Note: the PDK is modified. The flow below ran on ASAP7 with modified .lib files, in which the cells' delays, pin capacitances and power were randomly rescaled. The results are therefore not those of the original ASAP7. The other PDK files (.lef, .gds, wire RC) are unchanged.

[config.mk]
export PLATFORM = asap7
export DESIGN_NAME = mem_lsu
export DESIGN_NICKNAME = d
export VERILOG_FILES = /design/src/rtl/mem_lsu_pkg.sv /design/src/rtl/mem_lsu_align.sv /design/src/rtl/mem_lsu.sv
export SDC_FILE = /design/constraint.sdc
export NUM_CORES = 1
export LEC_CHECK = 0
export BUFFER_PORTS_ARGS = -buffer_cell BUFx4_ASAP7_75t_R
export CORE_MARGIN = 1
export CORE_UTILIZATION = 49
export CORNER = TC
export DETAILED_ROUTE_END_ITERATION = 7
export PLACE_DENSITY = 0.8
export SETUP_SLACK_MARGIN = 40.0
export SYNTH_ARGS = -nofsm -noshare
export SYNTH_HDL_FRONTEND = slang
export SYNTH_HIERARCHICAL = 1
export SYNTH_MINIMUM_KEEP_SIZE = 0
export SYNTH_SLANG_ARGS = --single-unit
export TC_NLDM_LIB_FILES = /design/modified/asap7sc7p5t_AO_RVT_TT_nldm_211120.lib /design/modified/asap7sc7p5t_INVBUF_RVT_TT_nldm_220122.lib /design/modified/asap7sc7p5t_OA_RVT_TT_nldm_211120.lib /design/modified/asap7sc7p5t_SIMPLE_RVT_TT_nldm_211120.lib /design/modified/asap7sc7p5t_SEQ_RVT_TT_nldm_220123.lib
[constraint.sdc]
# times in ps, capacitances in fF
create_clock -name clk -period 1600 [get_ports clk]
set_input_delay 320 -clock clk [delete_from_list [all_inputs] [get_ports clk]]
set_output_delay 320 -clock clk [all_outputs]
set_load 5 [all_outputs]
[src/rtl/mem_lsu_pkg.sv]
// Shared definitions for the memory-access stage: aluop codes, op-bus width,
// stall levels and LSU state encodings.
package mem_lsu_pkg;

  localparam int ALU_OP_BUS_W = 8;

  localparam logic [ALU_OP_BUS_W-1:0] EXE_ADD = 8'h20;
  localparam logic [ALU_OP_BUS_W-1:0] EXE_LB  = 8'hE0;
  localparam logic [ALU_OP_BUS_W-1:0] EXE_LH  = 8'hE1;
  localparam logic [ALU_OP_BUS_W-1:0] EXE_LW  = 8'hE3;
  localparam logic [ALU_OP_BUS_W-1:0] EXE_LBU = 8'hE4;
  localparam logic [ALU_OP_BUS_W-1:0] EXE_LHU = 8'hE5;
  localparam logic [ALU_OP_BUS_W-1:0] EXE_SB  = 8'hE8;
  localparam logic [ALU_OP_BUS_W-1:0] EXE_SH  = 8'hE9;
  localparam logic [ALU_OP_BUS_W-1:0] EXE_SW  = 8'hEB;

  localparam logic StallEnable  = 1'b1;
  localparam logic StallDisable = 1'b0;

  typedef enum logic [1:0] {
    LSU_IDLE = 2'd0,
    LSU_WAIT = 2'd1,
    LSU_DONE = 2'd2
  } lsu_state_e;

endpackage

[src/rtl/mem_lsu_align.sv]
// Combinational lane logic for the LSU: byte-lane select, store-data
// replication and load extraction with sign/zero extension.
module mem_lsu_align
  import mem_lsu_pkg::*;
#(
  parameter int ALUOP_W = ALU_OP_BUS_W
) (
  input  logic [ALUOP_W-1:0] aluop,
  input  logic [1:0]         addr,
  input  logic [31:0]        reg2,
  input  logic [31:0]        rdata,
  output logic               is_load,
  output logic               is_store,
  output logic [3:0]         sel,
  output logic [31:0]        st_data,
  output logic [31:0]        ld_data
);

  logic [1:0]  size;  // 0 byte, 1 half, 2 word
  logic        sext;
  logic [7:0]  ld_b;
  logic [15:0] ld_h;

  always_comb begin
    is_load  = 1'b0;
    is_store = 1'b0;
    size     = 2'd2;
    sext     = 1'b0;
    case (aluop)
      ALUOP_W'(EXE_LB):  begin is_load  = 1'b1; size = 2'd0; sext = 1'b1; end
      ALUOP_W'(EXE_LH):  begin is_load  = 1'b1; size = 2'd1; sext = 1'b1; end
      ALUOP_W'(EXE_LW):  begin is_load  = 1'b1; size = 2'd2; end
      ALUOP_W'(EXE_LBU): begin is_load  = 1'b1; size = 2'd0; end
      ALUOP_W'(EXE_LHU): begin is_load  = 1'b1; size = 2'd1; end
      ALUOP_W'(EXE_SB):  begin is_store = 1'b1; size = 2'd0; end
      ALUOP_W'(EXE_SH):  begin is_store = 1'b1; size = 2'd1; end
      ALUOP_W'(EXE_SW):  begin is_store = 1'b1; size = 2'd2; end
      default: ;
    endcase
  end

  always_comb begin
    case (addr)
      2'd0:    ld_b = rdata[7:0];
      2'd1:    ld_b = rdata[15:8];
      2'd2:    ld_b = rdata[23:16];
      default: ld_b = rdata[31:24];
    endcase
    // Halfword lanes follow addr[1] only, so a misaligned halfword lands on its half.
    ld_h = addr[1] ? rdata[31:16] : rdata[15:0];

    case (size)
      2'd0: begin
        sel     = 4'b0001 << addr;
        st_data = {4{reg2[7:0]}};
        ld_data = {{24{sext & ld_b[7]}}, ld_b};
      end
      2'd1: begin
        sel     = addr[1] ? 4'b1100 : 4'b0011;
        st_data = {2{reg2[15:0]}};
        ld_data = {{16{sext & ld_h[15]}}, ld_h};
      end
      default: begin
        sel     = 4'b1111;
        st_data = reg2;
        ld_data = rdata;
      end
    endcase
  end

endmodule

[src/rtl/mem_lsu.sv]
// RV32I memory-access stage: req/ack bus master with stall and timeout.
// Optional macro MEM_LSU_MISALIGN_TRAP_EN turns misaligned accesses into trap reports.
module mem_lsu
  import mem_lsu_pkg::*;
#(
  parameter int ALUOP_W     = ALU_OP_BUS_W,
  parameter int TIMEOUT_CYC = 255
) (
  input  logic               clk,
  input  logic               rst,
  input  logic [ALUOP_W-1:0] aluop_i,
  input  logic [31:0]        mem_addr_i,
  input  logic [31:0]        mem_reg2_i,
  input  logic [4:0]         wd_i,
  input  logic               wreg_i,
  input  logic [31:0]        wdata_i,
  output logic [4:0]         wd_o,
  output logic               wreg_o,
  output logic [31:0]        wdata_o,
  output logic               stallreq_o,
  output logic               bus_req_o,
  output logic               bus_we_o,
  output logic [31:0]        bus_addr_o,
  output logic [3:0]         bus_sel_o,
  output logic [31:0]        bus_wdata_o,
  input  logic               bus_ack_i,
  input  logic [31:0]        bus_rdata_i,
  output logic               bus_err_o
`ifdef MEM_LSU_MISALIGN_TRAP_EN
  ,
  output logic               misalign_o,
  output logic [31:0]        misalign_addr_o
`endif
);

  lsu_state_e  state_q, state_d;
  logic [7:0]  cnt_q, cnt_d;
  logic        err_q, err_d;
  logic [31:0] rdata_q, rdata_d;
  logic        is_load, is_store, is_mem;
  logic [3:0]  sel;
  logic [31:0] ld_data;

  mem_lsu_align #(.ALUOP_W(ALUOP_W)) u_align (
    .aluop    (aluop_i),
    .addr     (mem_addr_i[1:0]),
    .reg2     (mem_reg2_i),
    .rdata    (rdata_q),
    .is_load  (is_load),
    .is_store (is_store),
    .sel      (sel),
    .st_data  (bus_wdata_o),
    .ld_data  (ld_data)
  );

  assign is_mem     = is_load | is_store;
  assign bus_addr_o = {mem_addr_i[31:2], 2'b00};

`ifdef MEM_LSU_MISALIGN_TRAP_EN
  logic mis_q, mis_d;
  logic misaligned;
  assign misaligned =
    (((aluop_i == ALUOP_W'(EXE_LH)) || (aluop_i == ALUOP_W'(EXE_LHU)) ||
      (aluop_i == ALUOP_W'(EXE_SH))) && mem_addr_i[0]) ||
    (((aluop_i == ALUOP_W'(EXE_LW)) || (aluop_i == ALUOP_W'(EXE_SW))) &&
      (mem_addr_i[1:0] != 2'b00));

  always_ff @(posedge clk) begin
    if (rst) mis_q <= 1'b0;
    else     mis_q <= mis_d;
  end
`endif

  always_ff @(posedge clk) begin
    if (rst) begin
      state_q <= LSU_IDLE;
      cnt_q   <= 8'd0;
      err_q   <= 1'b0;
      rdata_q <= 32'd0;
    end else begin
      state_q <= state_d;
      cnt_q   <= cnt_d;
      err_q   <= err_d;
      rdata_q <= rdata_d;
    end
  end

  always_comb begin
    state_d     = state_q;
    cnt_d       = cnt_q;
    err_d       = err_q;
    rdata_d     = rdata_q;
    bus_req_o   = 1'b0;
    bus_we_o    = 1'b0;
    bus_sel_o   = 4'b0000;
    stallreq_o  = StallDisable;
    bus_err_o   = 1'b0;
    wd_o        = wd_i;
    wreg_o      = 1'b0;
    wdata_o     = 32'd0;
`ifdef MEM_LSU_MISALIGN_TRAP_EN
    mis_d           = mis_q;
    misalign_o      = 1'b0;
    misalign_addr_o = 32'd0;
`endif
    // Outputs stay at their idle values for as long as reset is held.
    if (!rst) begin
      case (state_q)
        LSU_IDLE: begin
          if (!is_mem) begin
            wreg_o  = wreg_i;
            wdata_o = wdata_i;
          end else begin
            stallreq_o = StallEnable;
`ifdef MEM_LSU_MISALIGN_TRAP_EN
            if (misaligned) begin
              mis_d   = 1'b1;
              state_d = LSU_DONE;
            end else
`endif
            begin
              bus_req_o = 1'b1;
              bus_we_o  = is_store;
              bus_sel_o = sel;
              // The IDLE cycle counts as the first wait cycle.
              if (bus_ack_i) begin
                rdata_d = bus_rdata_i;
                state_d = LSU_DONE;
              end else begin
                cnt_d   = 8'd1;
                state_d = LSU_WAIT;
              end
            end
          end
        end
        LSU_WAIT: begin
          stallreq_o = StallEnable;
          bus_req_o  = 1'b1;
          bus_we_o   = is_store;
          bus_sel_o  = sel;
          if (bus_ack_i) begin
            rdata_d = bus_rdata_i;
            state_d = LSU_DONE;
          end else if (cnt_q == 8'(TIMEOUT_CYC)) begin
            err_d   = 1'b1;
            state_d = LSU_DONE;
          end else begin
            cnt_d = cnt_q + 8'd1;
          end
        end
        LSU_DONE: begin
          bus_err_o = err_q;
          if (is_load) begin
            wreg_o  = wreg_i;
            wdata_o = err_q ? 32'd0 : ld_data;
          end
`ifdef MEM_LSU_MISALIGN_TRAP_EN
          if (mis_q) begin
            wreg_o          = 1'b0;
            wdata_o         = 32'd0;
            misalign_o      = 1'b1;
            misalign_addr_o = mem_addr_i;
          end
          mis_d = 1'b0;
`endif
          cnt_d   = 8'd0;
          err_d   = 1'b0;
          state_d = LSU_IDLE;
        end
        default: state_d = LSU_IDLE;
      endcase
    end
  end

endmodule

[asap7_excerpts/config.mk]
# From asap7/config.mk (excerpt)
# A value set with ?= is a default, which the design's own settings replace.
export DONT_USE_CELLS          = *x1p*_ASAP7* *xp*_ASAP7*
export DONT_USE_CELLS          += SDF* ICG*
export IO_PLACER_H             ?= M4
export IO_PLACER_V             ?= M5
export MIN_ROUTING_LAYER       ?= M2
export MIN_CLK_ROUTING_LAYER   ?= M4
export MAX_ROUTING_LAYER       ?= M7
[asap7_excerpts/tech.lef]
# From asap7/lef/asap7_tech_1x_201209.lef (excerpt)
LAYER M2
  TYPE ROUTING ;
  DIRECTION HORIZONTAL ;
  WIDTH 0.018 ;
  PITCH 0.045 0.036 ;
END M2
LAYER M3
  TYPE ROUTING ;
  DIRECTION VERTICAL ;
  PITCH 0.036 ;
  WIDTH 0.018 ;
END M3
LAYER M4
  TYPE ROUTING ;
  DIRECTION HORIZONTAL ;
  PITCH 0.048 ;
  WIDTH 0.024 ;
END M4
LAYER M5
  TYPE ROUTING ;
  DIRECTION VERTICAL ;
  PITCH 0.048 ;
  WIDTH 0.024 ;
END M5
LAYER M6
  TYPE ROUTING ;
  DIRECTION HORIZONTAL ;
  PITCH 0.064 ;
  WIDTH 0.032 ;
END M6
LAYER M7
  TYPE ROUTING ;
  DIRECTION VERTICAL ;
  PITCH 0.064 ;
  WIDTH 0.032 ;
  TYPE ROUTING ;
  DIRECTION VERTICAL ;
END M7
# From asap7/lef/asap7sc7p5t_28_R_1x_220121a.lef (excerpt)
SITE asap7sc7p5t
  CLASS CORE ;
  SIZE 0.054 BY 0.270 ;
END asap7sc7p5t
[asap7_excerpts/setRC.tcl]
# From asap7/setRC.tcl (excerpt)
# kohm/um and fF/um, for estimates until the routed wires are extracted.
set_layer_rc -layer M2 -resistance 4.62311E-02 -capacitance 1.84542E-01
set_layer_rc -layer M3 -resistance 3.63251E-02 -capacitance 1.53955E-01
set_layer_rc -layer M4 -resistance 2.03083E-02 -capacitance 1.89434E-01
set_layer_rc -layer M5 -resistance 1.93005E-02 -capacitance 1.71593E-01
set_layer_rc -layer M6 -resistance 1.18619E-02 -capacitance 1.76146E-01
set_layer_rc -layer M7 -resistance 1.25311E-02 -capacitance 1.47030E-01
set_wire_rc -signal -resistance 3.23151E-02 -capacitance 1.73323E-01
set_wire_rc -clock -resistance 5.13971E-02 -capacitance 1.44549E-01
[asap7_excerpts/modified/cells.lib]
/* Modified .lib (not the original ASAP7 values) */
/* An excerpt, not the whole library; the values are the modified ones that the flow read. Cells:
   for some kinds of gate, the type with the most total area after synthesis (run 1). Some cells of
   the worst setup path after layout (run 1) are included. Some of that path's arcs have their delay
   table, with only the index points near the path's slews and loads. Of an arc's conditions, only
   those that set its delay on the path are kept. Further tables are examples, with their first few
   index points only. Units and nominal conditions, the same in each file, are given once. Other
   cells, attributes and tables are omitted. */
/* /design/modified/asap7sc7p5t_AO_RVT_TT_nldm_211120.lib (modified) */
library (asap7sc7p5t_AO_RVT_TT_nldm_211120) {
  delay_model : table_lookup;
  capacitive_load_unit (1,ff);
  leakage_power_unit : "1pW";
  time_unit : "1ps";
  voltage_unit : "1V";
  nom_voltage : 0.7;
  lu_table_template (delay_template_7x7_x1) {
    variable_1 : input_net_transition;
    variable_2 : total_output_net_capacitance;
  }
  cell (AO22x1_ASAP7_75t_R) {
    area : 0.13122;
    leakage_power () {
      value : 53.7407;
    }
    pin (Y) {
      direction : output;
      function : "(A1 * A2) + (B1 * B2)";
      timing () {
        related_pin : "B1";
        timing_sense : positive_unate;
        timing_type : combinational;
        when : "(!A1 * A2 * B2)";
        cell_fall (delay_template_7x7_x1) {
          index_1 ("80, 160");
          index_2 ("0.72, 1.44, 2.88");
          values ( \
            "58.9584, 63.516, 71.1623", \
            "75.9268, 80.8687, 88.3898" \
          );
        }
      }
    }
    pin (A1) {
      direction : input;
      capacitance : 0.414347;
      rise_capacitance : 0.414347;
      fall_capacitance : 0.413737;
    }
    pin (A2) {
      direction : input;
      capacitance : 0.453519;
      rise_capacitance : 0.448727;
      fall_capacitance : 0.453519;
    }
    pin (B1) {
      direction : input;
      capacitance : 0.440595;
      rise_capacitance : 0.440595;
      fall_capacitance : 0.434664;
    }
    pin (B2) {
      direction : input;
      capacitance : 0.470021;
      rise_capacitance : 0.470021;
      fall_capacitance : 0.469795;
    }
  }
}
/* /design/modified/asap7sc7p5t_INVBUF_RVT_TT_nldm_220122.lib (modified) */
library (asap7sc7p5t_INVBUF_RVT_TT_nldm_211120) {
  lu_table_template (delay_template_7x7_x1) {
    variable_1 : input_net_transition;
    variable_2 : total_output_net_capacitance;
  }
  power_lut_template (power_template_7x7_x1) {
    variable_1 : input_transition_time;
    variable_2 : total_output_net_capacitance;
  }
  cell (BUFx2_ASAP7_75t_R) {
    area : 0.0729;
    leakage_power () {
      value : 99.591;
    }
    pin (Y) {
      direction : output;
      function : "A";
      internal_power () {
        related_pin : "A";
        rise_power (power_template_7x7_x1) {
          index_1 ("5, 10");
          index_2 ("1.44, 2.88");
          values ( \
            "0.189434, 0.198493", \
            "0.185461, 0.193768" \
          );
        }
      }
    }
    pin (A) {
      direction : input;
      capacitance : 0.470166;
      rise_capacitance : 0.470166;
      fall_capacitance : 0.470122;
    }
  }
  cell (BUFx4_ASAP7_75t_R) {
    area : 0.10206;
    pin (Y) {
      direction : output;
      function : "A";
      timing () {
        related_pin : "A";
        timing_sense : positive_unate;
        timing_type : combinational;
        cell_fall (delay_template_7x7_x1) {
          index_1 ("10, 20");
          index_2 ("2.88, 5.76, 11.52");
          values ( \
            "40.4464, 45.703, 54.3151", \
            "45.6351, 50.9098, 59.526" \
          );
        }
      }
    }
    pin (A) {
      direction : input;
      capacitance : 0.474101;
      rise_capacitance : 0.474101;
      fall_capacitance : 0.473963;
    }
  }
  cell (INVx1_ASAP7_75t_R) {
    area : 0.04374;
    leakage_power () {
      value : 27.1142;
    }
    pin (Y) {
      direction : output;
      function : "!A";
      timing () {
        related_pin : "A";
        timing_sense : negative_unate;
        timing_type : combinational;
        cell_fall (delay_template_7x7_x1) {
          index_1 ("80, 160, 320");
          index_2 ("5.76, 11.52");
          values ( \
            "63.171, 91.1685", \
            "85.3959, 123.453", \
            "114.34, 167.069" \
          );
        }
      }
    }
    pin (A) {
      direction : input;
      capacitance : 0.669522;
      rise_capacitance : 0.669522;
      fall_capacitance : 0.669219;
    }
  }
}
/* /design/modified/asap7sc7p5t_OA_RVT_TT_nldm_211120.lib (modified) */
library (asap7sc7p5t_OA_RVT_TT_nldm_211120) {
  lu_table_template (delay_template_7x7_x1) {
    variable_1 : input_net_transition;
    variable_2 : total_output_net_capacitance;
  }
  cell (OA211x2_ASAP7_75t_R) {
    area : 0.11664;
    leakage_power () {
      value : 118.834;
    }
    pin (Y) {
      direction : output;
      function : "(A1 * B * C) + (A2 * B * C)";
      timing () {
        related_pin : "A1";
        timing_sense : positive_unate;
        timing_type : combinational;
        cell_rise (delay_template_7x7_x1) {
          index_1 ("5, 10, 20");
          index_2 ("1.44, 2.88");
          values ( \
            "38.8133, 44.9903", \
            "40.8922, 47.0768", \
            "45.4586, 51.6209" \
          );
        }
      }
    }
    pin (A1) {
      direction : input;
      capacitance : 0.42464;
      rise_capacitance : 0.420317;
      fall_capacitance : 0.42464;
    }
    pin (A2) {
      direction : input;
      capacitance : 0.44971;
      rise_capacitance : 0.449486;
      fall_capacitance : 0.44971;
    }
    pin (B) {
      direction : input;
      capacitance : 0.342616;
      rise_capacitance : 0.342616;
      fall_capacitance : 0.337168;
    }
    pin (C) {
      direction : input;
      capacitance : 0.351875;
      rise_capacitance : 0.351875;
      fall_capacitance : 0.344395;
    }
  }
}
/* /design/modified/asap7sc7p5t_SIMPLE_RVT_TT_nldm_211120.lib (modified) */
library (asap7sc7p5t_SIMPLE_RVT_TT_nldm_211120) {
  lu_table_template (delay_template_7x7_x1) {
    variable_1 : input_net_transition;
    variable_2 : total_output_net_capacitance;
  }
  power_lut_template (power_template_7x7_x1) {
    variable_1 : input_transition_time;
    variable_2 : total_output_net_capacitance;
  }
  cell (AND2x2_ASAP7_75t_R) {
    area : 0.08748;
    leakage_power () {
      value : 74.893;
    }
    pin (Y) {
      direction : output;
      function : "(A * B)";
      internal_power () {
        related_pin : "B";
        rise_power (power_template_7x7_x1) {
          index_1 ("5, 10, 20");
          index_2 ("1.44, 2.88, 5.76");
          values ( \
            "0.189105, 0.197666, 0.206432", \
            "0.185452, 0.193919, 0.202887", \
            "0.178873, 0.183787, 0.191607" \
          );
        }
      }
    }
    pin (A) {
      direction : input;
      capacitance : 0.608991;
      rise_capacitance : 0.608991;
      fall_capacitance : 0.59233;
    }
    pin (B) {
      direction : input;
      capacitance : 0.663166;
      rise_capacitance : 0.662791;
      fall_capacitance : 0.663166;
    }
  }
  cell (AND3x1_ASAP7_75t_R) {
    area : 0.08748;
    pin (Y) {
      direction : output;
      function : "(A * B * C)";
      timing () {
        related_pin : "B";
        timing_sense : positive_unate;
        timing_type : combinational;
        cell_rise (delay_template_7x7_x1) {
          index_1 ("20, 40, 80");
          index_2 ("2.88, 5.76");
          values ( \
            "35.7926, 47.3709", \
            "39.8297, 51.4776", \
            "45.6957, 57.5189" \
          );
        }
      }
    }
    pin (A) {
      direction : input;
      capacitance : 0.743091;
      rise_capacitance : 0.742269;
      fall_capacitance : 0.743091;
    }
    pin (B) {
      direction : input;
      capacitance : 0.696799;
      rise_capacitance : 0.696799;
      fall_capacitance : 0.681787;
    }
    pin (C) {
      direction : input;
      capacitance : 0.695885;
      rise_capacitance : 0.695885;
      fall_capacitance : 0.679489;
    }
  }
  cell (NAND2x1_ASAP7_75t_R) {
    area : 0.08748;
    leakage_power () {
      value : 75.7255;
    }
    pin (Y) {
      direction : output;
      function : "(!A) + (!B)";
      timing () {
        related_pin : "A";
        timing_sense : negative_unate;
        timing_type : combinational;
        cell_rise (delay_template_7x7_x1) {
          index_1 ("80, 160");
          index_2 ("1.44, 2.88");
          values ( \
            "47.0441, 59.3353", \
            "65.0063, 81.768" \
          );
        }
      }
    }
    pin (A) {
      direction : input;
      capacitance : 1.02979;
      rise_capacitance : 1.02979;
      fall_capacitance : 0.99213;
    }
    pin (B) {
      direction : input;
      capacitance : 1.02994;
      rise_capacitance : 1.0284;
      fall_capacitance : 1.02994;
    }
  }
  cell (NOR2x1_ASAP7_75t_R) {
    area : 0.08748;
    leakage_power () {
      value : 49.2377;
    }
    pin (Y) {
      direction : output;
      function : "(!A * !B)";
      timing () {
        related_pin : "B";
        timing_sense : negative_unate;
        timing_type : combinational;
        cell_fall (delay_template_7x7_x1) {
          index_1 ("20, 40");
          index_2 ("2.88, 5.76, 11.52");
          values ( \
            "28.8072, 42.4836, 69.6274", \
            "37.9962, 52.771, 79.8492" \
          );
        }
      }
    }
    pin (A) {
      direction : input;
      capacitance : 1.01137;
      rise_capacitance : 0.97338;
      fall_capacitance : 1.01137;
    }
    pin (B) {
      direction : input;
      capacitance : 1.02735;
      rise_capacitance : 1.02735;
      fall_capacitance : 1.02486;
    }
  }
  cell (OR3x1_ASAP7_75t_R) {
    area : 0.08748;
    leakage_power () {
      value : 62.2355;
    }
    pin (Y) {
      direction : output;
      function : "(A) + (B) + (C)";
      timing () {
        related_pin : "A";
        timing_sense : positive_unate;
        timing_type : combinational;
        cell_rise (delay_template_7x7_x1) {
          index_1 ("5, 10");
          index_2 ("0.72, 1.44");
          values ( \
            "14.7682, 18.1652", \
            "16.6282, 20.0187" \
          );
        }
      }
    }
    pin (A) {
      direction : input;
      capacitance : 0.556018;
      rise_capacitance : 0.556018;
      fall_capacitance : 0.554047;
    }
    pin (B) {
      direction : input;
      capacitance : 0.519878;
      rise_capacitance : 0.509238;
      fall_capacitance : 0.519878;
    }
    pin (C) {
      direction : input;
      capacitance : 0.520147;
      rise_capacitance : 0.508515;
      fall_capacitance : 0.520147;
    }
  }
  cell (TIELOx1_ASAP7_75t_R) {
    area : 0.04374;
    leakage_power () {
      value : 1.37414;
    }
    pin (L) {
      direction : output;
      function : "0";
    }
  }
}
/* /design/modified/asap7sc7p5t_SEQ_RVT_TT_nldm_220123.lib (modified) */
library (asap7sc7p5t_SEQ_RVT_TT_nldm_220123) {
  lu_table_template (delay_template_7x7) {
    variable_1 : input_net_transition;
    variable_2 : total_output_net_capacitance;
  }
  power_lut_template (passive_power_template_7x1) {
    variable_1 : input_transition_time;
  }
  cell (DFFHQNx1_ASAP7_75t_R) {
    area : 0.2916;
    leakage_power () {
      value : 156.221;
    }
    pin (QN) {
      direction : output;
      function : "IQN";
      timing () {
        related_pin : "CLK";
        timing_sense : non_unate;
        timing_type : rising_edge;
        cell_rise (delay_template_7x7) {
          index_1 ("5, 10");
          index_2 ("0.72, 1.44");
          values ( \
            "64.7021, 71.4267", \
            "67.0836, 73.8158" \
          );
        }
      }
    }
    pin (CLK) {
      direction : input;
      capacitance : 0.460494;
      rise_capacitance : 0.460233;
      fall_capacitance : 0.460494;
      internal_power () {
        when : "(!D * !QN)";
        fall_power (passive_power_template_7x1) {
          index_1 ("5, 10");
          values ( \
            "0.464808, 0.462028" \
          );
        }
      }
    }
    pin (D) {
      direction : input;
      capacitance : 0.542057;
      rise_capacitance : 0.542057;
      fall_capacitance : 0.539035;
    }
    ff (IQN,IQNN) {
      clocked_on : "CLK";
      next_state : "!D";
    }
  }
}
(results with the modified .lib)
# [Word-level counts from Yosys, hierarchy flattened]
# Index checks and enable logic that the tools add are counted.
[op_classes] addsub=1 n_mux=46 n_eq_ne=20 bitwise_logic=3 shift=1 reduce_logical=15
[op_table] operator="$pmux 32 s2" n=4
[op_table] operator="$mux 32" n=6
[op_table] operator="$eq 8x8->1 const B" n=9
[op_table] operator="$pmux 8 s3" n=2
[op_table] operator="$mux 8" n=4
[op_table] operator="$mux 16" n=1
[op_table] operator="$pmux 4 s2" n=2
[op_table] operator="$mux 1" n=14
[op_table] operator="$mux 4" n=3
[op_table] operator="$ne 2x2->1 const B" n=5
[op_table] operator="$reduce_or 3->1" n=3
[op_table] operator="$add 8x1->8 const B" n=1
[op_table] operator="$mux 2" n=4
[op_table] operator="$pmux 1 s2" n=4
[op_table] operator="$pmux 2 s2" n=2
[op_table] operator="$eq 2x1->1 const B" n=3
[op_table] operator="$logic_not 2->1" n=3
[op_table] operator="$reduce_and 5->1" n=1
[op_table] operator="$reduce_or 5->1" n=1
[op_table] operator="$eq 2x2->1 const B" n=2
[op_table] operator="$reduce_and 2->1" n=2
[op_table] operator="$reduce_bool 2->1" n=2
[op_table] operator="$shl 1x2->4 const A" n=1
[op_table] operator="$ne 3x3->1 const B" n=1
[op_table] operator="other kinds (5)" n=6
[totals] input_bits=145 output_inout_bits=110 regBits=43 word_cells=90

# [Longest topological paths before layout]
# Gate-level depths: netlist (run 1).
[depth] depth_word=9 mapped_depth=12

# [Hierarchy]
# The synthesis (run 1) kept the hierarchy.
[by_module_without_submodules] module="mem_lsu" area_each_um2=45.067 cells_each=393 n_inst=1 seq_area_each_um2=12.539
[by_module_without_submodules] module="mem_lsu_align" area_each_um2=24.057 cells_each=257 n_inst=1 seq_area_each_um2=0.000

# [Worst setup path after synthesis (run 1)]
# Ideal clock, no wire load.
[synth_timing] path_type="in2out" startpoint="input aluop_i[0]" endpoint="output wdata_o[0]" path_stages=10 path_slack_ps=597.8 t_arrival_ps=682.2 cell_sequence="BUFx2 > INVx1 > BUFx2 > NAND2x1 > AND4x1 > NOR2x1 > AND3x1 > BUFx2 > AO22x1 > AND2x2"
[synth_via] word_cells_on_any_way=24
[synth_lines] element="start, declared" line_no="mem_lsu.sv:11" rtl="input logic [ALUOP_W-1:0] aluop_i,"
[synth_lines] element="$eq 8x8->1" line_no="mem_lsu_align.sv:29" rtl="case (aluop)"
[synth_lines] element="$reduce_or 3->1 (no source line) (*)"
[synth_lines] element="$mux 1 (*)" line_no="mem_lsu_align.sv:29"
[synth_lines] element="named net is_store" line_no="mem_lsu.sv:40" rtl="logic is_load, is_store, is_mem;"
[synth_lines] element="$or 1x1->1 (*)" line_no="mem_lsu.sv:56" rtl="assign is_mem = is_load | is_store;"
[synth_lines] element="$mux 32 (*)" line_no="mem_lsu.sv:110" rtl="if (!is_mem) begin"
[synth_lines] element="$pmux 32 s2 (*)" line_no="mem_lsu.sv:108" rtl="case (state_q)"
[synth_lines] element="$mux 32 (*)" line_no="mem_lsu.sv:107" rtl="if (!rst) begin"
[synth_lines] element="end, declared" line_no="mem_lsu.sv:19" rtl="output logic [31:0] wdata_o,"
# The timed path passes the listed nets; every way through them passes the cells marked *.

# [Worst setup path in the final report (run 1)]
[layout_timing] startpoint="input aluop_i[0]" endpoint="output wdata_o[10]"
[layout_via] word_cells_on_any_way=27
[layout_lines] element="$eq 8x8->1" line_no="mem_lsu_align.sv:29"
[layout_lines] element="$reduce_or 5->1 (no source line) (*)"
[layout_lines] element="$mux 1 (*)" line_no="mem_lsu_align.sv:29"
[layout_lines] element="named net is_load" line_no="mem_lsu.sv:40"
[layout_lines] element="$or 1x1->1" line_no="mem_lsu.sv:56"
[layout_lines] element="$mux 32" line_no="mem_lsu.sv:110"
[layout_lines] element="$pmux 32 s2 (*)" line_no="mem_lsu.sv:108"
[layout_lines] element="$mux 32 (*)" line_no="mem_lsu.sv:107"
# Marked as above.

# [The excerpt's cells in the synthesized netlist (run 1)]
[synth_cells_by_type] cell_type="DFFHQNx1" n=43 total_area_um2=12.539
[synth_cells_by_type] cell_type="BUFx2" n=117 total_area_um2=8.529
[synth_cells_by_type] cell_type="AND2x2" n=85 total_area_um2=7.436
[synth_cells_by_type] cell_type="OA211x2" n=56 total_area_um2=6.532
[synth_cells_by_type] cell_type="NAND2x1" n=53 total_area_um2=4.636
[synth_cells_by_type] cell_type="AO22x1" n=33 total_area_um2=4.330
[synth_cells_by_type] cell_type="INVx1" n=69 total_area_um2=3.018
[synth_cells_by_type] cell_type="AND3x1" n=14 total_area_um2=1.225
[synth_cells_by_type] cell_type="NOR2x1" n=11 total_area_um2=0.962
[synth_cells_by_type] cell_type="OR3x1" n=9 total_area_um2=0.787
[synth_cells_by_type] cell_type="BUFx4" n=1 total_area_um2=0.102
[synth_cells_by_type] cell_type="TIELOx1" n=1 total_area_um2=0.044
[synth_cells_by_type] cell_type="other types (26)" n=158 total_area_um2=18.983
[synth_cells_by_type] cell_type="all cells" n=650 total_area_um2=69.124

# [Slew, load and delay along the final worst setup path (run 1)]
# Extracted parasitics: loads include the wires, and delays are computed at the effective capacitance, not at the whole load.
[layout_path_start] path_type="in2out" input_arrival_ps=320.0
[layout_path_arcs] cell_type="BUFx4" arc="A to Y" edges="rise to rise" input_wire_delay_ps=0.0 input_transition_ps=0.1 load_cap_fF=30.24 cell_delay_ps=71.8 out_arrival_ps=391.9
[layout_path_arcs] cell_type="INVx1" arc="A to Y" edges="rise to fall" input_wire_delay_ps=5.7 input_transition_ps=113.9 load_cap_fF=9.97 cell_delay_ps=95.2 out_arrival_ps=492.8
[layout_path_arcs] cell_type="NAND2x1" arc="A to Y" edges="fall to rise" input_wire_delay_ps=1.1 input_transition_ps=127.6 load_cap_fF=1.58 cell_delay_ps=59.1 out_arrival_ps=553.0
[layout_path_arcs] cell_type="AND3x1" arc="B to Y" edges="rise to rise" input_wire_delay_ps=0.1 input_transition_ps=60.7 load_cap_fF=3.38 cell_delay_ps=44.8 out_arrival_ps=598.0
[layout_path_arcs] cell_type="NOR2x1" arc="B to Y" edges="rise to fall" input_wire_delay_ps=0.1 input_transition_ps=36.0 load_cap_fF=3.80 cell_delay_ps=40.7 out_arrival_ps=638.8
[layout_path_arcs] cell_type="AND3x1" arc="C to Y" edges="fall to fall" input_wire_delay_ps=0.2 input_transition_ps=50.0 load_cap_fF=18.94 cell_delay_ps=84.0 out_arrival_ps=723.0
[layout_path_arcs] cell_type="AO22x1" arc="B1 to Y" edges="fall to fall" input_wire_delay_ps=5.6 input_transition_ps=139.9 load_cap_fF=0.82 cell_delay_ps=72.3 out_arrival_ps=800.9
[layout_path_arcs] cell_type="AND2x2" arc="B to Y" edges="fall to fall" input_wire_delay_ps=0.1 input_transition_ps=19.9 load_cap_fF=0.73 cell_delay_ps=22.3 out_arrival_ps=823.3
[layout_path_arcs] cell_type="BUFx4" arc="A to Y" edges="fall to fall" input_wire_delay_ps=0.1 input_transition_ps=13.3 load_cap_fF=5.20 cell_delay_ps=46.2 out_arrival_ps=869.5
[layout_capture] t_arrival_ps=870.0 required_ps=1280.0 path_slack_ps=410.0

(results with the modified .lib)
==> results of run 1 <==
==> routing by layer <==
metal / vias up / share of wire [%] / track usage [%]
M1: 2299 / - / -
M2: 3019 / 37 / 25.2
M7: - / 0 / 0
M3: 534 / 43 / 19.0
M4: 178 / 12 / 2.83
M5: 10 / 7.2 / 4.88
M6: 0 / 0.11 / 0.196
==> worst max-delay path, delay by kind of cell <==
kind	cells	cell delay, ps
and+or+nand+nor	5	251
buffers and inverters	3	213
AOI/OAI and AO/OA	1	72
==> worst max-delay path by stage <==
| stage | start | depth (start not counted) | slack (ps) | to |
|---|---|---|---|---|
| after floorplan | aluop_i[0] | 10 | 598 | wdata_o[0] |
| after global placement | aluop_i[0] | 9 | 433 | wdata_o[8] |
| after detailed placement | aluop_i[0] | 9 | 417 | wdata_o[10] |
| after CTS | aluop_i[0] | 9 | 417 | wdata_o[10] |
| after global routing | aluop_i[0] | 9 | 385 | wdata_o[4] |
| final | aluop_i[0] | 9 | 410 | wdata_o[10] |
==> state kept, by name, summed over array words and instances, names as in the netlist <==
name,cells
state_q,2
cnt_q,8
err_q,1
rdata_q,32
==> power by group through the flow <==
| stage | clock (mW) | combinational [mW] | sequential, mW |
|---|---|---|---|
| 2_1_floorplan | 0 | 0.0265 | 0.0279 |
| 3_3_place_gp | 0 | 0.0347 | 0.0281 |
| 3_5_place_dp | 0 | 0.0350 | 0.0281 |
| 4_1_cts | 0.0175 | 0.0350 | 0.0269 |
| 5_1_grt | 0.0184 | 0.0362 | 0.0270 |
| 6_report | 0.0174 | 0.0350 | 0.0269 |
==> synthesized netlist by cell type <==
cell type and count:
OR4x2 1, OAI21x1 2, AND4x1 21, BUFx4f 2
AO21x1 39, AO32x1 1, BUFx4 1, BUFx6f 8
AOI21x1 2, INVx1 69, OR3x2 4, AO22x1 33
NAND2x1 53, NOR3x1 1, AND3x1 14, OA21x2 10
BUFx12f 3, AO221x1 24, OR4x1 4, AO211x2 3
AO21x2 2, AND4x2 1, NOR2x1 11, OR2x4 1
AND5x1 6, OR5x1 1, BUFx2 117, TIELOx1 1
OR5x2 1, OR3x1 9, OA211x2 56, AOI221x1 7
AND2x2 85, OA31x2 1, BUFx3 6, DFFHQNx1 43
AOI211x1 2, OR2x2 5
==> final cells by class <==
class	instances	share of cell area (%)
multi-input cells	400	52.8
repair buffers	185	23.6
flip-flops and latches	43	15.7
inverters	69	3.79
well taps	86	3.14
clock buffers	5	0.639
clock inverters	3	0.274
tie cells	2	0.109
==> through the flow <==
stage / util [%] / hold WS (ps)
CTS: 58.2 / 113
global placement: 57.7 / 110
detailed placement: 57.7 / 114
finish: 58.2 / 113
floorplan: - / 104
global route: 58.2 / 117
==> kinds of logic after synthesis <==
| group | Yosys count | synth area share, % |
|---|---|---|
| and+or+nand+nor | 218 | 28.8 |
| DFF | 43 | 18.1 |
| other | 1 | 0.0633 |
| AOI/OAI and AO/OA | 182 | 32.2 |
| buffers and inverters | 206 | 20.8 |
==> results.sh, run 1 <==
export IMPL_cpPeakStageDelay_ps=95
export IMPL_status="finished, final reports clean"
export IMPL_fin_nets=851
export IMPL_hold_depth=2
export IMPL_cp_end_kind="primary output"
export IMPL_portBuffers=182
export IMPL_m2_length_microns=654
export IMPL_ir_worst_vdd_mv=0.461
export IMPL_place_area_sq_um=79.2
export IMPL_r2r_end="rdata_q[29]$_SDFFE_PP0P_"
export IMPL_numCtsBuffers=5
export IMPL_power_density_nw_per_um2=994
export IMPL_p_leak_nw=51.0
export IMPL_core_sq_um=137
export IMPL_finalPower_mw=0.0794
export IMPL_fin_cells=793
export IMPL_power_switching_mw=0.0271
export IMPL_synth_seq_cells=43
export IMPL_cts_resized=0
export IMPL_setup_violations=0
export IMPL_slowest_stage="INVx1"
export IMPL_final_cell_mix="187 x BUFx4, 85 x AND2x2, 68 x INVx1, 56 x OA211x2, 53 x NAND2x1"
export IMPL_clk_pin_slew_ps=36
export IMPL_n_fill_cell=734
export IMPL_yosysUniqueCellTypes=38
export IMPL_r2r_start="state_q[0]$_SDFFE_PP0P_"
export IMPL_setup_ws_ps=410
export IMPL_wl_m3_microns=760
export IMPL_required_ps=1280
export IMPL_syn_inst=650
export IMPL_netlist_area_leader_share_pct=18.1
export IMPL_dieArea_sq_um=193
export IMPL_overflow=0
export IMPL_avgSynthCellArea_sq_um=0.106
export IMPL_cp_max_fo=42
export IMPL_syn_to_final_growth_pct=15.6
export IMPL_grt_pass1_wl_microns=2700
export IMPL_viasPerCell=7.62
export IMPL_pwr_share_clk_pct=22.0
export IMPL_p_int_mw=0.0523
export IMPL_dp_slack_ps=417
export IMPL_min_from="cnt_q[7]$_SDFFE_PP0P_"
export IMPL_dp_cells=785
export IMPL_ys_warn_count=33
export IMPL_rows=43
export IMPL_fin_skew_ps=4.56
export IMPL_regArea_sq_um=12.5
export IMPL_post_cts_repair_setup_buffers=0
export IMPL_route_detailed_drc=0
export IMPL_hold_buffers=0
export IMPL_wl_microns=1750
export IMPL_clock_sinks=43
export IMPL_fmax_mhz=840
export IMPL_holdPathEnd="cnt_q[7]$_SDFFE_PP0P_"
export IMPL_ant_nets=0
export IMPL_h_tree_depth=2
export IMPL_m4WireLength_microns=209
export IMPL_clockRootBuffer="BUFx4"
export IMPL_initial_utilization_pct=50.3
export IMPL_post_drt_wl_per_cell_microns=2.21
export IMPL_relSlewSlack_pct=9.76
export IMPL_final_common_cell="BUFx4"
export IMPL_clockBufferDepth=2
export IMPL_die_y_microns=13.9
export IMPL_maxCapViolCount=0
export IMPL_clk_insertion_delay_late_ps=85
export IMPL_ys_top_cells_by_area="DFFHQNx1 18%, BUFx2 12%, AND2x2 11%"
export IMPL_grt_max_degree=74
export IMPL_tns_ps=0
export IMPL_fin_crit_sh_pct=74.4
export IMPL_dr_total_vias=6040
export IMPL_switching_share_pct=34.1
export IMPL_ys_seq_area_share_pct=18.1
export IMPL_power_frac_comb_pct=44.1
export IMPL_first_global_vias=5474
export IMPL_min_path_type="flip-flop to flip-flop"
export IMPL_cp_start_kind="input pin"
export IMPL_seqPwrFrac_pct=33.9
export IMPL_path_class="input pin to primary output"
export IMPL_multi_input_area_sq_um=42.2
export IMPL_reg2reg_depth=3
export IMPL_antenna_cells=0
export IMPL_drive_gt1_share_pct=51.5
export IMPL_synth_cell_area_sq_um=69.1
export IMPL_slew_viol_final=0
export IMPL_grt_setup_unrepaired="no"
export IMPL_cts_tree="built"
export IMPL_drtIter0Drc=212
export IMPL_post_route_min_period_ps=1190
export IMPL_cp_data_arrival_time_ps=870
export IMPL_design_area_sq_um=79.9
export IMPL_finalHoldViolations=0
export IMPL_post_dp_hpwl_microns=1370
export IMPL_dieWidth_microns=13.9
export IMPL_tightestPinTransition_ps=289
export IMPL_path_cells="BUFx4 > INVx1 > NAND2x1 > AND3x1 > NOR2x1 > AND3x1 > AO22x1 > AND2x2 > BUFx4"
export IMPL_dr_pass1_iters=4
export IMPL_io_pins=255
export IMPL_r2r_slack_ps=1047
export IMPL_gp_congestion=0.584
export IMPL_grt_usage_pct=10.6
export IMPL_yosysTopAreaCell="DFFHQNx1"
Note: power is estimated with default switching activity, not from simulation.
==> run 2, diff against run 1 <==
Settings changed: CORE_UTILIZATION 49 to 45, PLACE_DENSITY 0.8 to 0.77.
Clock period 1600 ps to 1000 ps, I/O delays scaled along.
(results with the modified .lib)
==> run 2 against run 1 <==
  * Register-to-register slack lost 550 ps
  * Power grew 64%
  * Wire length up 3.0%
  * Combinational power grew 61%
  * Critical endpoint is now wdata_o[20]
==> results.sh, run 2 (same netlist as run 1, synthesis figures left out) <==
export IMPL_status="finished, final reports clean"
export IMPL_first_global_vias=5451
export IMPL_fin_nets=854
export IMPL_largest_reg_flops=32
export IMPL_dp_cells=792
export IMPL_rows=45
export IMPL_fin_skew_ps=4.63
export IMPL_n_fill_cell=831
export IMPL_min_path_type="flip-flop to flip-flop"
export IMPL_dr_total_vias=5959
export IMPL_cp_start_kind="input pin"
export IMPL_r2r_slack_ps=501
export IMPL_syn_to_final_growth_pct=16.3
export IMPL_die_y_microns=14.4
export IMPL_tightestPinTransition_ps=275
export IMPL_dr_pass1_iters=4
export IMPL_p_leak_nw=51.6
export IMPL_post_dp_hpwl_microns=1420
export IMPL_antenna_cells=0
export IMPL_cp_end_kind="primary output"
export IMPL_r2r_start="state_q[0]$_SDFFE_PP0P_"
export IMPL_dieArea_sq_um=207
export IMPL_power_density_nw_per_um2=1620
export IMPL_largestRegisters="rdata_q (32), cnt_q (8), state_q (2)"
export IMPL_largest_register="rdata_q"
export IMPL_numCtsBuffers=5
export IMPL_final_cell_mix="187 x BUFx4, 85 x AND2x2, 68 x INVx1, 56 x OA211x2, 53 x NAND2x1"
export IMPL_cts_tree="built"
export IMPL_viasPerCell=7.45
export IMPL_ir_worst_vdd_mv=0.547
export IMPL_clockBufferDepth=2
export IMPL_gp_congestion=0.589
export IMPL_r2r_end="cnt_q[4]$_SDFFE_PP0P_"
export IMPL_setup_violations=0
export IMPL_clk_pin_slew_ps=37
export IMPL_grt_setup_unrepaired="no"
export IMPL_portBuffers=182
export IMPL_worstSetupStartpoint="mem_addr_i[1]"
export IMPL_route_detailed_drc=0
export IMPL_grt_max_degree=65
export IMPL_clockRootBuffer="BUFx4"
export IMPL_drive_gt1_share_pct=51.7
export IMPL_fin_crit_sh_pct=84.6
export IMPL_dp_slack_ps=163
export IMPL_cp_endpoint="wdata_o[20]"
export IMPL_post_cts_repair_setup_buffers=0
export IMPL_wl_microns=1810
export IMPL_fin_hold_ws_ps=110
export IMPL_fin_cells=800
export IMPL_clock_sinks=43
export IMPL_tns_ps=0
export IMPL_slew_viol_final=0
export IMPL_path_class="input pin to primary output"
export IMPL_grt_usage_pct=10.2
export IMPL_post_route_min_period_ps=846
export IMPL_final_common_cell="BUFx4"
export IMPL_required_ps=800
export IMPL_cp_max_fo=49
export IMPL_core_sq_um=150
export IMPL_hold_buffers=0
export IMPL_io_pins=255
export IMPL_cp_data_arrival_time_ps=646
export IMPL_dieWidth_microns=14.4
export IMPL_finalHoldViolations=0
export IMPL_reg2reg_depth=3
export IMPL_overflow=0
export IMPL_cts_resized=0
export IMPL_setup_ws_ps=154
export IMPL_fmax_mhz=1180
export IMPL_maxCapViolCount=0
export IMPL_post_drt_wl_per_cell_microns=2.26
export IMPL_h_tree_depth=2
export IMPL_ant_nets=0
export IMPL_min_from="err_q$_SDFFE_PP0P_"
export IMPL_grt_pass1_wl_microns=2740
export IMPL_drtIter0Drc=273
export IMPL_relSlewSlack_pct=14.2
export IMPL_initial_utilization_pct=46.0
export IMPL_clk_insertion_delay_late_ps=88
[run 2: through the flow]
stage,cell area (sq um),util [%],power [mW]
after floorplan,69.2,-,0.0870
after global placement,79.6,53.0,0.101
after detailed placement,79.6,53.0,0.101
after CTS,80.4,53.5,0.131
after global routing,80.4,53.5,0.134
final,80.4,53.5,0.130
[run 2: critical path, stage by stage]
cell and delay (ps):
BUFx4 85, INVx1 77, AO21x1 53, AND3x1 50
AO221x1 60, AO22x1 40, AND2x2 22, BUFx4 45
[run 2: area by class of cell]
class                           instances  area, sq um  share of cell area [%]
Sequential cell                        43         12.5                    15.6
Tap cell                               90         2.62                    3.26
Inverter                               69         3.03                    3.77
Clock inverter                          2        0.175                   0.218
Timing Repair Buffer                  188         19.2                    23.8
Tie cell                                2       0.0875                   0.109
Multi-Input combinational cell        400         42.2                    52.4
Clock buffer                            6        0.627                   0.780
[run 2: worst min path at each step]
stage | end | slack [ps] | cells past startpoint
6_report | err_q$_SDFFE_PP0P_ | 110 | 2
3_5_place_dp | err_q$_SDFFE_PP0P_ | 110 | 2
3_3_place_gp | err_q$_SDFFE_PP0P_ | 109 | 2
5_1_grt | err_q$_SDFFE_PP0P_ | 115 | 2
4_1_cts | err_q$_SDFFE_PP0P_ | 109 | 2
2_1_floorplan | err_q$_SDFFE_PP0P_ | 104 | 2
[run 2: where the power goes]
group	total (mW)	leakage, nW	switching, mW	internal, mW
registers	0.0431	6.41	0.00101	0.0421
clock network	0.0307	0.644	0.0181	0.0126
logic	0.0563	44.5	0.0254	0.0308
[run 2: layer usage]
metal / GRT usage [%] / routed length [microns]
M7: 0 / 0
M5: 4.40 / 128
M6: 0.123 / 1
M3: 18.7 / 802
M4: 3.26 / 188
M2: 23.5 / 683
==> run 3, diff against run 2 <==
Settings changed: ABC_AREA from default to 1, CORE_UTILIZATION 45 to 44.
Clock period 1000 ps to 680 ps, I/O delays scaled along.
(results with the modified .lib)
==> run 3 against run 2 <==
  * Power up 69%
  * Clock power up 32%
  * Flip-flop and latch count unchanged
  * First-iteration DRC count down 71%
==> results.sh, run 3 <==
export IMPL_synthTopCellsByCount="68 x AND2x2, 68 x BUFx2, 66 x OAI21x1"
export IMPL_relSlewSlack_pct=42.6
export IMPL_fin_hold_ws_ps=76.1
export IMPL_reg2reg_depth=8
export IMPL_tightestPinTransition_ps=184
export IMPL_maxCapViolCount=0
export IMPL_largest_reg_flops=32
export IMPL_overflow=0
export IMPL_ys_warn_count=33
export IMPL_cpPeakStageDelay_ps=74
export IMPL_fin_crit_sh_pct=92.5
export IMPL_core_sq_um=143
export IMPL_dr_total_vias=5394
export IMPL_hold_buffers=0
export IMPL_largest_register="rdata_q"
export IMPL_clockRootBuffer="BUFx4"
export IMPL_gp_congestion=0.636
export IMPL_post_route_util_pct=56.7
export IMPL_cp_end_kind="primary output"
export IMPL_slew_viol_final=0
export IMPL_route_detailed_drc=0
export IMPL_p_leak_nw=50.5
export IMPL_dieWidth_microns=14.1
export IMPL_ys_dominant_reg_cell="DFFHQNx1"
export IMPL_slowest_stage="BUFx3"
export IMPL_largestRegisters="rdata_q (32), cnt_q (8), state_q (2)"
export IMPL_clk_insertion_delay_late_ps=83
export IMPL_synthArstFlopShare_pct=0
export IMPL_wl_microns=1630
export IMPL_viasPerCell=6.84
export IMPL_ys_seq_area_share_pct=19.4
export IMPL_syn_inst=580
export IMPL_dieArea_sq_um=199
export IMPL_io_pins=255
export IMPL_wl_m3_microns=736
export IMPL_post_dp_hpwl_microns=1400
export IMPL_ys_top_cells_by_area="DFFHQNx1 19%, OAI21x1 12%, AO22x1 9.3%"
export IMPL_ant_nets=0
export IMPL_tns_ps=0
export IMPL_m4WireLength_microns=193
export IMPL_first_global_vias=5350
export IMPL_cp_data_arrival_time_ps=493
export IMPL_cp_start_kind="input pin"
export IMPL_synth_seq_cells=43
export IMPL_status="finished, final reports clean"
export IMPL_path_cells="BUFx4 > AOI21x1 > AND3x1 > INVx3 > BUFx3 > AND2x2 > OR3x1 > BUFx4"
export IMPL_final_cell_mix="187 x BUFx4, 68 x AND2x2, 66 x OAI21x1, 51 x NAND2x1, 48 x INVx1"
export IMPL_post_route_min_period_ps=629
export IMPL_avgSynthCellArea_sq_um=0.111
export IMPL_clk_pin_slew_ps=37
export IMPL_grt_setup_unrepaired="no"
export IMPL_hold_depth=1
export IMPL_rows=44
export IMPL_min_path_type="flip-flop to flip-flop"
export IMPL_h_tree_depth=2
export IMPL_yosysTopAreaCell="DFFHQNx1"
export IMPL_clockBufferDepth=2
export IMPL_m2_length_microns=599
export IMPL_antenna_cells=0
export IMPL_power_density_nw_per_um2=2710
export IMPL_fin_nets=845
export IMPL_grt_pass1_wl_microns=2570
export IMPL_grt_max_degree=37
export IMPL_netlist_area_leader_share_pct=19.4
export IMPL_syn_to_final_growth_pct=25.5
export IMPL_clock_sinks=43
export IMPL_yosysUniqueCellTypes=29
export IMPL_cp_max_fo=20
export IMPL_setup_violations=0
export IMPL_numCtsBuffers=5
export IMPL_required_ps=544
export IMPL_post_drt_wl_per_cell_microns=2.07
export IMPL_dr_pass1_iters=4
export IMPL_ir_worst_vdd_mv=0.976
export IMPL_grt_usage_pct=9.95
export IMPL_path_class="input pin to primary output"
export IMPL_final_common_cell="BUFx4"
export IMPL_cts_tree="built"
export IMPL_initial_utilization_pct=45.1
export IMPL_drtIter0Drc=79
export IMPL_drive_gt1_share_pct=41.5
export IMPL_critPathMostFrequentCell="BUFx4"
export IMPL_portBuffers=182
export IMPL_finalHoldViolations=0
export IMPL_fmax_mhz=1590
export IMPL_die_y_microns=14.1
export IMPL_fin_skew_ps=4.13
export IMPL_synth_cell_area_sq_um=64.6
==> run 3: changes by cell type after synthesis, sizes merged, moves of 24 or more <==
cell | previous run | this run
BUF | 137 | 87
AO221 | 24 | 0
AOI21 | 2 | 44
OAI21 | 2 | 66
OA211 | 56 | 0
AND3 | 14 | 38
NAND3 | 0 | 24
==> run 3: kinds of logic after synthesis <==
| kind of cell | Yosys count | synth area share, % |
|---|---|---|
| buf+inv | 141 | 15.3 |
| other cells | 1 | 0.0677 |
| simple gates | 212 | 32.1 |
| flops | 43 | 19.4 |
| compound gates | 183 | 33.0 |
==> run 3: stage by stage <==
step / total power, mW / area, sq um / setup WS, ps / cells
final: 0.219 / 81.1 / 50.7 / 789
after global routing: 0.226 / 81.1 / 40.2 / 789
after CTS: 0.220 / 81.0 / 43.2 / 789
after detailed placement: 0.182 / 80.2 / 28.2 / 781
after global placement: 0.181 / 80.2 / 37.9 / 781
after floorplan: 0.153 / 64.6 / 67.2 / 581
==> run 3: where the power goes <==
part           internal (mW)  switching (mW)
logic                 0.0545          0.0543
registers             0.0658         0.00423
clock network         0.0159          0.0247
==> run 3: final cells by class <==
class                           count  area [sq um]
Timing Repair Buffer              199          20.5
Clock buffer                        5         0.510
Inverter                           54          2.52
Tie cell                            2        0.0875
Sequential cell                    43          12.5
Tap cell                           88          2.57
Multi-Input combinational cell    395          42.1
Clock inverter                      3         0.219
Fill cell                         774          62.0
==> run 3: critical path: cells and delay by family <==
kind            cells  cell delay, ps
buf+inv             4             209
simple gates        3             111
compound gates      1              28
==> run 3: worst paths after layout <==
path	from	to	slack, ps
setup reg to reg	state_q[1]$_SDFFE_PP0P_	rdata_q[7]$_SDFFE_PP0P_	230
hold reg to reg	rdata_q[27]$_SDFFE_PP0P_	rdata_q[27]$_SDFFE_PP0P_	76
hold / removal	rdata_q[27]$_SDFFE_PP0P_	rdata_q[27]$_SDFFE_PP0P_	76
setup / recovery	aluop_i[1]	bus_wdata_o[28]	51
==> run 3: layer usage <==
layer  GRT usage, %  share of wire (%)  vias up
M7                0                  0        -
M6            0.195                  0        0
M5             4.12                6.4        8
M4             2.93                 12      144
M3             19.8                 45      379
M2             21.5                 37     2719
M1                -                  -     2144
==> run 3: repair_timing <==
| item | 4_1_cts | 5_1_grt |
|---|---|---|
| resized for setup | 3 | 6 |
| setup endpoints to repair | 22 | 36 |
| setup buffers | 0 | 0 |
| pin swaps | 0 | 1 |
